**src/rtl/uart_word_packer.sv**
```systemverilog
// Packs UART RX bytes (first byte into the MSB) into DATA_WIDTH-bit words and offers
// each completed word downstream over valid/ready; stale partial words are dropped on timeout.
module uart_word_packer #(
    parameter int DATA_WIDTH     = 32,
    parameter int TIMEOUT_CYCLES = 1000000
) (
    input  logic                  clk,
    input  logic                  RSTN,
    input  logic [7:0]            rx_data,
    input  logic                  rx_valid,
    output logic [DATA_WIDTH-1:0] word_data,
    output logic                  word_valid,
    input  logic                  word_ready,
    output logic                  overflow,
    output logic                  timeout_flush
);

    localparam int BYTES = DATA_WIDTH / 8;
    localparam int CW    = (BYTES > 1) ? $clog2(BYTES) : 1;
    localparam int TW    = $clog2(TIMEOUT_CYCLES);
    localparam logic [CW-1:0] LAST_IDX     = CW'(BYTES - 1);
    localparam logic [TW-1:0] TIMEOUT_LAST = TW'(TIMEOUT_CYCLES - 1);

    typedef enum logic {
        COLLECT,
        HOLD
    } state_t;

    state_t                  state;
    state_t                  state_nxt;
    logic [CW-1:0]           byte_count;
    logic [CW-1:0]           byte_count_nxt;
    logic [DATA_WIDTH-1:0]   sr;
    logic [DATA_WIDTH-1:0]   sr_nxt;
    logic [TW-1:0]           idle_count;
    logic [TW-1:0]           idle_count_nxt;
    logic [DATA_WIDTH-1:0]   word_data_nxt;
    logic                    word_valid_nxt;
    logic                    overflow_nxt;
    logic                    timeout_flush_nxt;
    logic [DATA_WIDTH-1:0]   shifted;
    logic                    transfer;
    logic                    accept;
    logic                    last_byte;

    // Shift via << so an 8-bit word simply becomes the new byte without an empty slice.
    assign shifted   = (sr << 8) | DATA_WIDTH'(rx_data);
    assign transfer  = word_valid && word_ready;
    assign accept    = rx_valid && ((state == COLLECT) || transfer);
    assign last_byte = (byte_count == LAST_IDX);

    always_ff @(posedge clk or negedge RSTN) begin
        if (!RSTN) begin
            state <= COLLECT;
        end else begin
            state <= state_nxt;
        end
    end

    always_comb begin
        state_nxt = state;
        case (state)
            COLLECT: if (accept && last_byte) state_nxt = HOLD;
            HOLD:    if (transfer && !(accept && last_byte)) state_nxt = COLLECT;
            default: state_nxt = COLLECT;
        endcase
    end

    // A byte arriving alongside a transfer starts the next word, which is why acceptance
    // is evaluated independently of the HOLD bookkeeping below.
    always_comb begin
        byte_count_nxt    = byte_count;
        sr_nxt            = sr;
        idle_count_nxt    = idle_count;
        word_data_nxt     = word_data;
        word_valid_nxt    = word_valid;
        overflow_nxt      = 1'b0;
        timeout_flush_nxt = 1'b0;

        if (state == HOLD) begin
            if (transfer) begin
                word_valid_nxt = 1'b0;
            end else if (rx_valid) begin
                overflow_nxt = 1'b1;
            end
        end

        if (accept) begin
            sr_nxt         = shifted;
            idle_count_nxt = '0;
            if (last_byte) begin
                word_data_nxt  = shifted;
                word_valid_nxt = 1'b1;
                byte_count_nxt = '0;
            end else begin
                byte_count_nxt = byte_count + CW'(1);
            end
        end else if (state == COLLECT && byte_count != '0) begin
            if (idle_count == TIMEOUT_LAST) begin
                byte_count_nxt    = '0;
                sr_nxt            = '0;
                idle_count_nxt    = '0;
                timeout_flush_nxt = 1'b1;
            end else begin
                idle_count_nxt = idle_count + TW'(1);
            end
        end else if (state == COLLECT) begin
            idle_count_nxt = '0;
        end
    end

    always_ff @(posedge clk or negedge RSTN) begin
        if (!RSTN) begin
            byte_count    <= '0;
            sr            <= '0;
            idle_count    <= '0;
            word_data     <= '0;
            word_valid    <= 1'b0;
            overflow      <= 1'b0;
            timeout_flush <= 1'b0;
        end else begin
            byte_count    <= byte_count_nxt;
            sr            <= sr_nxt;
            idle_count    <= idle_count_nxt;
            word_data     <= word_data_nxt;
            word_valid    <= word_valid_nxt;
            overflow      <= overflow_nxt;
            timeout_flush <= timeout_flush_nxt;
        end
    end

endmodule

```
**config.mk**
```make
export PLATFORM = ihp-sg13g2
export DESIGN_NAME = uart_word_packer
export DESIGN_NICKNAME = d
export VERILOG_FILES = /design/src/rtl/uart_word_packer.sv
export SDC_FILE = /design/constraint.sdc
export NUM_CORES = 1
export LEC_CHECK = 0
export ABC_AREA = 1
export BUFFER_PORTS_ARGS = -buffer_cell sg13g2_buf_2
export CAP_MARGIN = 20
export CORE_MARGIN = 24
export CORE_UTILIZATION = 49
export DETAILED_ROUTE_END_ITERATION = 6
export PLACE_DENSITY_LB_ADDON = 0.25
export SLEW_MARGIN = 20
export SYNTH_ARGS = -nofsm -noshare
export SYNTH_HDL_FRONTEND = slang
export SYNTH_SLANG_ARGS = --single-unit
```
**constraint.sdc**
```tcl
create_clock -name clk -period 2.9 [get_ports clk]
set_clock_uncertainty 0.2 [all_clocks]
set_input_delay 0.29 -clock clk [delete_from_list [all_inputs] [get_ports clk]]
set_output_delay 0.29 -clock clk [all_outputs]
set_load 0.01 [all_outputs]
```
==> results of run 1 <==
## path summary, 6_finish.rpt
| kind | from | to | slack, ns | cells after the start |
|---|---|---|---|---|
| max | word_ready | word_data[2] | 1.08 | 9 |
| min | sr[3] | sr[11] | 0.08 | 2 |
| max reg2reg | idle_count[16] | sr[8] | 1.20 | 8 |
| min reg2reg | sr[3] | sr[11] | 0.08 | 2 |
| max in group asynchronous | RSTN | word_data[23] | 1.48 | 5 |
| min in group asynchronous | RSTN | idle_count[6] | 0.32 | 2 |
## tightest hold or removal path, stage by stage, from the launching register on
cell and delay, ns:
dfrbpq_1 0.18, nand2_1 0.04, o21ai_1 0.04
## state kept, by name, indices dropped and copies added, names as in the netlist
name / cells
sr: 24
byte_count: 2
idle_count: 20
state: 1
word_data: 32
timeout_flush: 1
word_valid: 1
overflow: 1
## power by group through the flow
stage	sequential [mW]	clock, mW	combinational (mW)
final	1.51	0.725	0.0345
after global routing	1.51	0.788	0.0383
after CTS	1.51	0.741	0.0351
after detailed placement	1.52	0	0.0248
after global placement	1.52	0	0.0247
after floorplan	1.52	0	0.000521
## cell usage after synthesis (all sizes together) (5+ instances only)
cell / number / area [sq um]
dfrbpq: 82 / 4020
nand2: 67 / 504
o21ai: 50 / 454
inv: 44 / 243
nor2: 25 / 192
mux2: 16 / 290
buf: 11 / 81.6
nand3: 11 / 99.8
nor3: 8 / 79.8
a21oi: 6 / 54.4
nand4: 5 / 54.4
nor2b: 5 / 45.4
## final cells by class
type / instances / area [sq um] / area share, %
multi-input combinational: 204 / 1890 / 25.4
sequential: 82 / 4020 / 54.1
clock buffer: 17 / 392 / 5.28
timing repair buffer: 85 / 809 / 10.9
clock inverter: 14 / 76.2 / 1.03
inverter: 44 / 243 / 3.27
## routing by layer
| metal | vias up | global-route usage, % | wire (um) |
|---|---|---|---|
| Metal5 | - | 0 | 0 |
| Metal4 | 0 | 0.0871 | 205 |
| Metal3 | 35 | 9.43 | 4820 |
| Metal2 | 1120 | 13.4 | 5050 |
| Metal1 | 1373 | - | - |
## stage by stage
stage / setup WS, ns / area, sq um / total power [mW] / std cells / util (%)
after floorplan: 1.49 / 6230 / 1.53 / 341 / -
after global placement: 1.16 / 6760 / 1.55 / 403 / 54.9
after detailed placement: 1.11 / 6760 / 1.55 / 403 / 54.9
after CTS: 1.07 / 7430 / 2.28 / 446 / 60.3
after global routing: 1.00 / 7430 / 2.33 / 446 / 60.3
final: 1.08 / 7430 / 2.27 / 446 / 60.3
## cells by family (layout without fill, tap and decap cells)
group	Yosys count	count (layout)	share of synthesized area, %
multiplexers	16	16	4.66
buffers and inverters	55	160	5.21
flip-flops	82	82	64.5
AND/OR/NAND/NOR	130	130	17.1
AO/OA/AOI/OAI	58	58	8.59
## cell usage in the layout, fill, tap and decap left out, types with 3 or more instances in the layout
master         count
nor2b_1            5
nand4_1            5
nand2b_1           3
nor2_1            22
nand3_1           11
inv_1             56
dlygate4sd3_1     12
dfrbpq_1          82
nor3_1             7
buf_8             16
nand2_1           62
o21ai_1           50
nor4_1             3
buf_1             27
nand2_2            5
and2_1             3
buf_2             46
a21oi_1            6
mux2_1            16
nor2_2             3
## repair_timing
item	CTS	global route
hold buffers	12	0
setup buffers	0	0
endpoints found under the hold margin	21	0
setup endpoints to repair	0	0
==> run_results.csv, run 1 <==
group,metric,value,unit
power_and_ir_drop,clkPwrFrac,32.0,%
timing,slew-limit-headroom,89.1,%
timing,rsz0062_at_grt,"no",
routing,first_pass_iters,4,
finish,fin_nets,446,
status,status,"finished, violations left",
floorplanning,rows,29,
worst_setup_path,cp.arrival,1.84,ns
finish,drive_gt1_share,16.6,%
worst_hold_path,worstHoldPathType,"register to register",
cts,clockRootBuffer,"buf_4",
power_and_ir_drop,ir_worst_vdd,3.29,mV
timing,setup_viol,0,
worst_setup_path,worst_setup_path_end_kind,"register",
grt,antenna_found_initial,0,
timing,period_share,62.7,%
cts,cts_sinks,82,
floorplanning,coreArea,12300,sq um
worst_setup_path,path_max_fanout,8,
floorplanning,n_tap_cell,0,
cts,cts_tree,"done",
grt,grt_max_degree,17,
logic_synthesis,synth_area_per_cell,18.3,sq um
power_and_ir_drop,intPower,1.95,mW
status,violations,"max-fanout violations",
floorplanning,dieWidth,161,um
logic_synthesis,yosys_warnings,1,
floorplanning,ios,47,
grt,gr-usage-all-layers,5.62,%
grt,overflow,0,
cts,clockBufferDepth,2,
power_and_ir_drop,power_frac_seq,66.5,%
grt,first_global_vias,2747,
finish,area_growth,19.2,%
routing,drtAntennaViolNets,0,
timing,worstMarginPinSlew,0.273,ns
logic_synthesis,netlist_area,6230,sq um
logic_synthesis,seq_area_frac_synth,64.5,%
logic_synthesis,synth.distinct_cells,22,
placed_design,place_congestion,0.503,
power_and_ir_drop,combPwrFrac,1.5,%
grt,grt_pass1_wl,16.5,mm
routing,wl,10.1,mm
worst_setup_path,cpMaxStageDelayCell,"dlygate4sd3_1",
power_and_ir_drop,p_sw,0.314,mW
floorplanning,die_area,25800,sq um
logic_synthesis,synth-main-ff-cell,"dfrbpq_1",
floorplanning,start_util,50.6,%
worst_setup_path,cpPeakStageDelay,0.36,ns
finish,num_antenna_cells,0,
placed_design,io_buffers,46,
cts,cts.clk_slew.worst_paths,0.03,ns
routing,drc_errors,0,
logic_synthesis,synth.ff_latch_count,82,
cts,htreeDepth,4,
power_and_ir_drop,p_leak,347,nW
cts,post_cts_resized,0,
routing,via_count,2528,
logic_synthesis,syn-num-nets,353,
timing,tns,0,ns
timing,post-route-min-period,1.82,ns
timing,clock.fmax,0.550,GHz
placed_design,dpl.hpwl,7.71,mm
timing,holdWs,0.0848,ns
worst_setup_path,start_kind,"primary input",
worst_setup_path,crit_top_cell,"buf_1",
worst_setup_path,cp_cell_sequence,"dlygate4sd3_1, buf_2, a21o_1, and2_1, buf_1, nand2b_1, buf_1, buf_1, mux2_1",
cts,clk_latency,0.34,ns
timing,finalMaxSlewViolations,0,
routing,wl_per_cell,22.6,um
timing,hold_viol,0,
routing,viasPerCell,5.67,
worst_setup_path,crit_type,"primary input to register",
logic_synthesis,synthCells,341,
power_and_ir_drop,swShare,13.8,%
power_and_ir_drop,power_density,305,nW/um^2
worst_setup_path,cp_top_family,"buffers and inverters",
worst_setup_path,cp.required,2.92,ns
routing,first_iter_violations,126,
run,cap_viol_max_count,0,
cts,cts-buffers-inserted,17,
finish,nFillCells,636,
floorplanning,fp.dieH,161,um
worst_setup_path,critPathBufInv,5,
timing,fanout_violations,1,
(Power assumes the default switching activity.)
==> run 2, diff against run 1 <==
ABC_AREA = 0   (was 1)
clock period = 1.6 ns   (was 2.9 ns; I/O delays follow)
==> run 2 against run 1 <==
- the run still ends with max-fanout violations unresolved
- die area grew 5.0%
- count of clock-buffer cells in the layout unchanged
- cell count is 5.8% higher
- area after synthesis increased by 7.1%
- clock power is 81% higher
- synthesized cell count grew 2.1%
- critical path depth shrank 3
- utilization rose by 0.26 points
==> run_results.csv, run 2 <==
group,metric,value,unit
status,status,"finished, violations left",
status,violations,"max-fanout violations",
finish,seq_area,4020,sq um
logic_synthesis,synth_area_per_cell,19.2,sq um
floorplanning,coreArea,13200,sq um
finish,largest_reg_flops,32,
routing,drtAntennaViolNets,0,
timing,finalMaxSlewViolations,0,
logic_synthesis,post-synth-top-count-cell,"dfrbpq_1",
placed_design,placed_area,7360,sq um
placed_design,dpl.hpwl,8.73,mm
timing,period_share,98.3,%
finish,num_antenna_cells,0,
floorplanning,die_area,27100,sq um
grt,antenna_found_initial,0,
logic_synthesis,netlist.area_leader.share,60.2,%
logic_synthesis,syn-num-nets,360,
placed_design,place_congestion,0.487,
finish,area_growth,20.1,%
timing,setup_viol,0,
floorplanning,n_tap_cell,0,
grt,grt_pass1_wl,18.7,mm
logic_synthesis,synthCells,348,
floorplanning,dieWidth,165,um
logic_synthesis,netlist_area,6670,sq um
timing,hold_viol,0,
cts,cts-buffers-inserted,17,
worst_setup_path,r2r_cells,6,
routing,wl_per_cell,24.3,um
finish,drive_gt1_share,16.3,%
logic_synthesis,synth-main-ff-cell,"dfrbpq_1",
power_and_ir_drop,p_leak,375,nW
routing,drc_errors,0,
cts,cts_sinks,82,
power_and_ir_drop,ir_worst_vdd,11.9,mV
finish,final_common_cell,"dfrbpq_1",
worst_setup_path,path_max_fanout,8,
placed_design,io_buffers,46,
cts,htreeDepth,4,
routing,viasPerCell,5.90,
logic_synthesis,synth.ff_latch_count,82,
routing,first_iter_violations,215,
cts,clockBufferDepth,2,
timing,worstMarginPinSlew,0.367,ns
grt,first_global_vias,3007,
floorplanning,start_util,50.5,%
finish,top_register,"word_data",
timing,clock.fmax,0.636,GHz
timing,post-route-min-period,1.57,ns
worst_setup_path,worst_setup_path_end_kind,"register",
finish,postLayoutCellArea,8010,sq um
cts,clockRootBuffer,"buf_4",
cts,cts.clk_slew.worst_paths,0.03,ns
worst_setup_path,cp.required,1.61,ns
power_and_ir_drop,power_density,830,nW/um^2
grt,overflow,0,
cts,post_cts_resized,0,
finish,reg_top3,"word_data: 32 flops, sr: 24 flops, idle_count: 20 flops",
worst_setup_path,crit_type,"register to register",
floorplanning,rows,30,
timing,slew-limit-headroom,85.4,%
routing,via_count,2785,
worst_hold_path,worstHoldPathType,"register to register",
cts,clk_latency,0.33,ns
logic_synthesis,yosys_warnings,1,
cts,cts_tree,"done",
placed_design,placedCellCount,429,
logic_synthesis,yosys-top-cells-count,"82 x dfrbpq_1, 65 x nand2_1, 42 x o21ai_1",
finish,fin_cells,472,
logic_synthesis,synth.distinct_cells,28,
floorplanning,ios,47,
finish,fin_nets,472,
logic_synthesis,seq_area_frac_synth,60.2,%
worst_setup_path,cp.arrival,1.58,ns
worst_hold_path,hold_path_depth,2,
timing,fanout_violations,1,
routing,first_pass_iters,6,
logic_synthesis,yosys.area.top_type,"dfrbpq_1",
logic_synthesis,yosys-top-cells-area,"dfrbpq_1 60%, mux2_1 8.7%, nand2_1 7.1%",
finish,layout_common_cells,"82 x dfrbpq_1, 65 x nand2_1, 55 x buf_2, 43 x buf_1, 42 x o21ai_1",
timing,rsz0062_at_grt,"yes",
floorplanning,fp.dieH,165,um
grt,gr-usage-all-layers,6.05,%
finish,multi_input_area,2400,sq um
worst_setup_path,worst-r2r-setup-slack,0.03,ns
routing,wl,11.5,mm
finish,nFillCells,675,
grt,grt_max_degree,17,
worst_setup_path,start_kind,"register",
run,cap_viol_max_count,0,
==> run 2: changes by cell type after synthesis, moves of 6 or more <==
cell | previous run | this run
mux2_1 | 16 | 32
a21oi_1 | 6 | 15
nor2_1 | 22 | 13
o21ai_1 | 50 | 42
inv_1 | 42 | 13
nand4_1 | 5 | 11
==> run 2: logic make-up after synthesis <==
| kind of cell | Yosys count | share of synthesized area (%) |
|---|---|---|
| simple gates | 135 | 17.6 |
| flops | 82 | 60.2 |
| compound gates | 65 | 9.19 |
| mux | 32 | 8.70 |
| buf+inv | 32 | 3.92 |
| xor+xnor | 2 | 0.435 |
==> run 2: final cells by class <==
type / count / area share, %
inverter: 13 / 0.883
sequential: 82 / 50.1
clock buffer: 17 / 4.89
timing repair buffer: 112 / 13.2
multi-input combinational: 234 / 29.9
clock inverter: 14 / 0.951
==> run 2: worst max-delay path, stage by stage (launching register included) <==
cell and delay [ns]:
dfrbpq_1 0.24, nand4_1 0.15, buf_1 0.17, nor4_1 0.36, a21oi_1 0.14, o21ai_1 0.12, nand2_1 0.08
==> run 2: through the flow <==
step                hold WS, ns  setup WS, ns  power (mW)  setup TNS [ns]  utilization (%)
detailed placement       0.0877        0.0353        5.38               0             55.6
global placement         0.0847         0.120        5.33               0             55.6
finish                   0.0976        0.0276        6.65               0             60.6
CTS                      0.0973        0.0331        6.73               0             60.5
floorplan                0.0556        0.0995        4.75               0                -
global route              0.112       -0.0639        7.00          -0.168             60.6
==> run 2: report_power, final <==
group          internal, mW  switching (mW)  total, mW
Clock                 0.779           0.535       1.31
Sequential             3.75           0.280       4.03
Combinational         0.665           0.645       1.31
Total                  5.19            1.46       6.65
==> run 2: worst paths after layout <==
path | startpoint | end
worst min register to register | sr[22] | sr[22]
min in group asynchronous | RSTN | word_data[18]
worst max-delay path | idle_count[1] | idle_count[10]
worst max register to register | idle_count[1] | idle_count[10]
worst min-delay path | sr[22] | sr[22]
max in group asynchronous | RSTN | idle_count[6]
==> run 2: routing by layer <==
metal	routed length [um]	vias up	GRT usage, %
Metal1	-	1520	-
Metal2	5970	1241	14.6
Metal3	5380	24	10.1
Metal4	131	0	0
Metal5	0	-	0
==> run 2: what timing repair did <==
item	CTS	global route
hold buffers	11	0
endpoints found under the hold margin	26	0
setup endpoints to repair	0	22
setup buffers	0	1
==> run 3, diff against run 2 <==
PLACE_DENSITY = 0.8   (was default)
PLACE_DENSITY_LB_ADDON = default   (was 0.25)
==> run 3 against run 2 <==
- the run still ends with max-fanout violations unresolved
- first-iteration DRC count decreased by 11%
- die area unchanged
- largest cell class unchanged
- final area decreased by 0.57%
- non-clock buffer count decreased by 6
- global-route usage decreased by 0.082 points
- critical endpoint is now idle_count[16]
==> run_results.csv, run 3 (same netlist as run 2, synthesis figures left out) <==
group,metric,value,unit
status,status,"finished, violations left",
status,violations,"max-fanout violations",
timing,tns,0,ns
grt,antenna_found_initial,0,
timing,worstMarginPinSlew,0.318,ns
cts,cts.clk_slew.worst_paths,0.03,ns
timing,post-route-min-period,1.52,ns
routing,first_pass_iters,5,
timing,hold_viol,0,
floorplanning,dieWidth,165,um
floorplanning,die_area,27100,sq um
cts,htreeDepth,4,
placed_design,place_congestion,0.495,
cts,clk_latency,0.34,ns
run,cap_viol_max_count,0,
power_and_ir_drop,finalPower,6.66,mW
routing,wl_per_cell,25.0,um
finish,drive_gt1_share,15.9,%
worst_setup_path,start_kind,"register",
worst_setup_path,cpMaxStageDelayCell,"nor4_1",
worst_setup_path,cp.required,1.60,ns
power_and_ir_drop,power_density,836,nW/um^2
routing,via_count,2960,
timing,setup_viol,0,
timing,period_share,95.1,%
cts,cts_tree,"done",
routing,wl,11.7,mm
timing,slew-limit-headroom,87.3,%
worst_setup_path,worst_setup_path_end_kind,"register",
grt,first_global_vias,2888,
grt,grt_pass1_wl,18.4,mm
finish,layout_common_cells,"82 x dfrbpq_1, 65 x nand2_1, 51 x buf_2, 42 x o21ai_1, 42 x buf_1",
timing,fanout_violations,1,
finish,area_growth,19.4,%
finish,largest_reg_flops,32,
worst_setup_path,cp_top_family,"simple AND/OR/NAND/NOR gates",
worst_setup_path,cp.arrival,1.52,ns
power_and_ir_drop,intPower,5.19,mW
floorplanning,ios,47,
floorplanning,rows,30,
floorplanning,coreArea,13200,sq um
finish,fin_cells,466,
placed_design,placedCellCount,423,
routing,viasPerCell,6.35,
placed_design,dpl.hpwl,8.70,mm
routing,drc_errors,0,
routing,drtAntennaViolNets,0,
power_and_ir_drop,swShare,22.1,%
worst_setup_path,cpPeakStageDelay,0.31,ns
floorplanning,start_util,50.5,%
power_and_ir_drop,clkPwrFrac,19.6,%
power_and_ir_drop,combPwrFrac,19.7,%
worst_setup_path,critPathBufInv,0,
finish,reg_top3,"word_data: 32 flops, sr: 24 flops, idle_count: 20 flops",
finish,fin_nets,466,
worst_setup_path,crit_type,"register to register",
cts,post-cts-setup-buffers,0,
worst_setup_path,path_max_fanout,7,
power_and_ir_drop,ir_worst_vdd,10.7,mV
worst_hold_path,worstHoldPathType,"register to register",
placed_design,io_buffers,46,
power_and_ir_drop,p_sw,1.47,mW
worst_setup_path,cp_cell_sequence,"nand4_1, or2_1, nor4_1, nand3_1, a22oi_1",
cts,cts-buffers-inserted,17,
timing,rsz0062_at_grt,"no",
finish,top_register,"word_data",
grt,grt_max_degree,17,
floorplanning,fp.dieH,165,um
timing,clock.fmax,0.657,GHz
power_and_ir_drop,p_leak,389,nW
cts,cts_sinks,82,
timing,finalMaxSlewViolations,0,
power_and_ir_drop,power_frac_seq,60.7,%
routing,first_iter_violations,191,
floorplanning,n_tap_cell,0,
grt,gr-usage-all-layers,5.97,%
finish,final_common_cell,"dfrbpq_1",
grt,overflow,0,
cts,clockRootBuffer,"buf_4",
cts,clockBufferDepth,2,
finish,num_antenna_cells,0,
run 3: changes by cell type in the layout (fill, tap and decap cells not counted), sizes merged:
cell / change
buf: -7
dlygate4sd3: +1
run 3: timing repair:
item	CTS	global route
hold buffers	12	0
gates resized for setup	0	4
hold endpoints to repair	27	0
setup endpoints to repair	0	14
run 3: per-stage QoR:
step / setup slack, ns / hold WS (ns) / instance area, sq um / util [%]
global route: 0.00646 / 0.0965 / 7970 / 60.2
floorplan: 0.0995 / 0.0556 / 6670 / -
CTS: 0.0477 / 0.0955 / 7940 / 60.0
global placement: 0.129 / 0.0838 / 7270 / 55.0
detailed placement: 0.0644 / 0.0860 / 7270 / 55.0
finish: 0.0789 / 0.0930 / 7970 / 60.2
run 3: path summary, 6_finish.rpt:
kind	startpoint	to	slack [ns]	depth (start not counted)
setup / recovery	idle_count[0]	idle_count[16]	0.08	5
hold / removal	sr[7]	sr[15]	0.09	2
setup reg to reg	idle_count[0]	idle_count[16]	0.08	5
hold reg to reg	sr[7]	sr[15]	0.09	2
max in group asynchronous	RSTN	word_data[10]	0.52	4
min in group asynchronous	RSTN	sr[12]	0.34	3
run 3: final cells by class:
| cell class | count | area (sq um) |
|---|---|---|
| inverters | 13 | 70.8 |
| multi-input cells | 234 | 2420 |
| repair buffers | 106 | 987 |
| fillers | 627 | 5260 |
| clock inverters | 14 | 76.2 |
| flip-flops and latches | 82 | 4020 |
| clock buffers | 17 | 392 |
run 3: per-layer routing:
metal   GRT usage, %  wire length, um  vias to the layer above
Metal1             -                -                     1507
Metal2          16.1             6430                     1356
Metal3          8.42             4660                       97
Metal4         0.271              579                        0
Metal5             0                0                        -
run 3: power by group through the flow:
| stage | sequential [mW] | clock (mW) | combinational (mW) |
|---|---|---|---|
| final | 4.04 | 1.30 | 1.31 |
| after global routing | 4.11 | 1.40 | 1.45 |
| after CTS | 4.05 | 1.33 | 1.33 |
| after detailed placement | 4.08 | 0 | 1.30 |
| after global placement | 4.05 | 0 | 1.26 |
| after floorplan | 4.06 | 0 | 0.689 |
run 3: worst reg2reg max path, stage delays in order, from the launching register on:
cell	delay, ns
dfrbpq_1	0.25
nand4_1	0.15
or2_1	0.21
nor4_1	0.31
nand3_1	0.16
a22oi_1	0.11
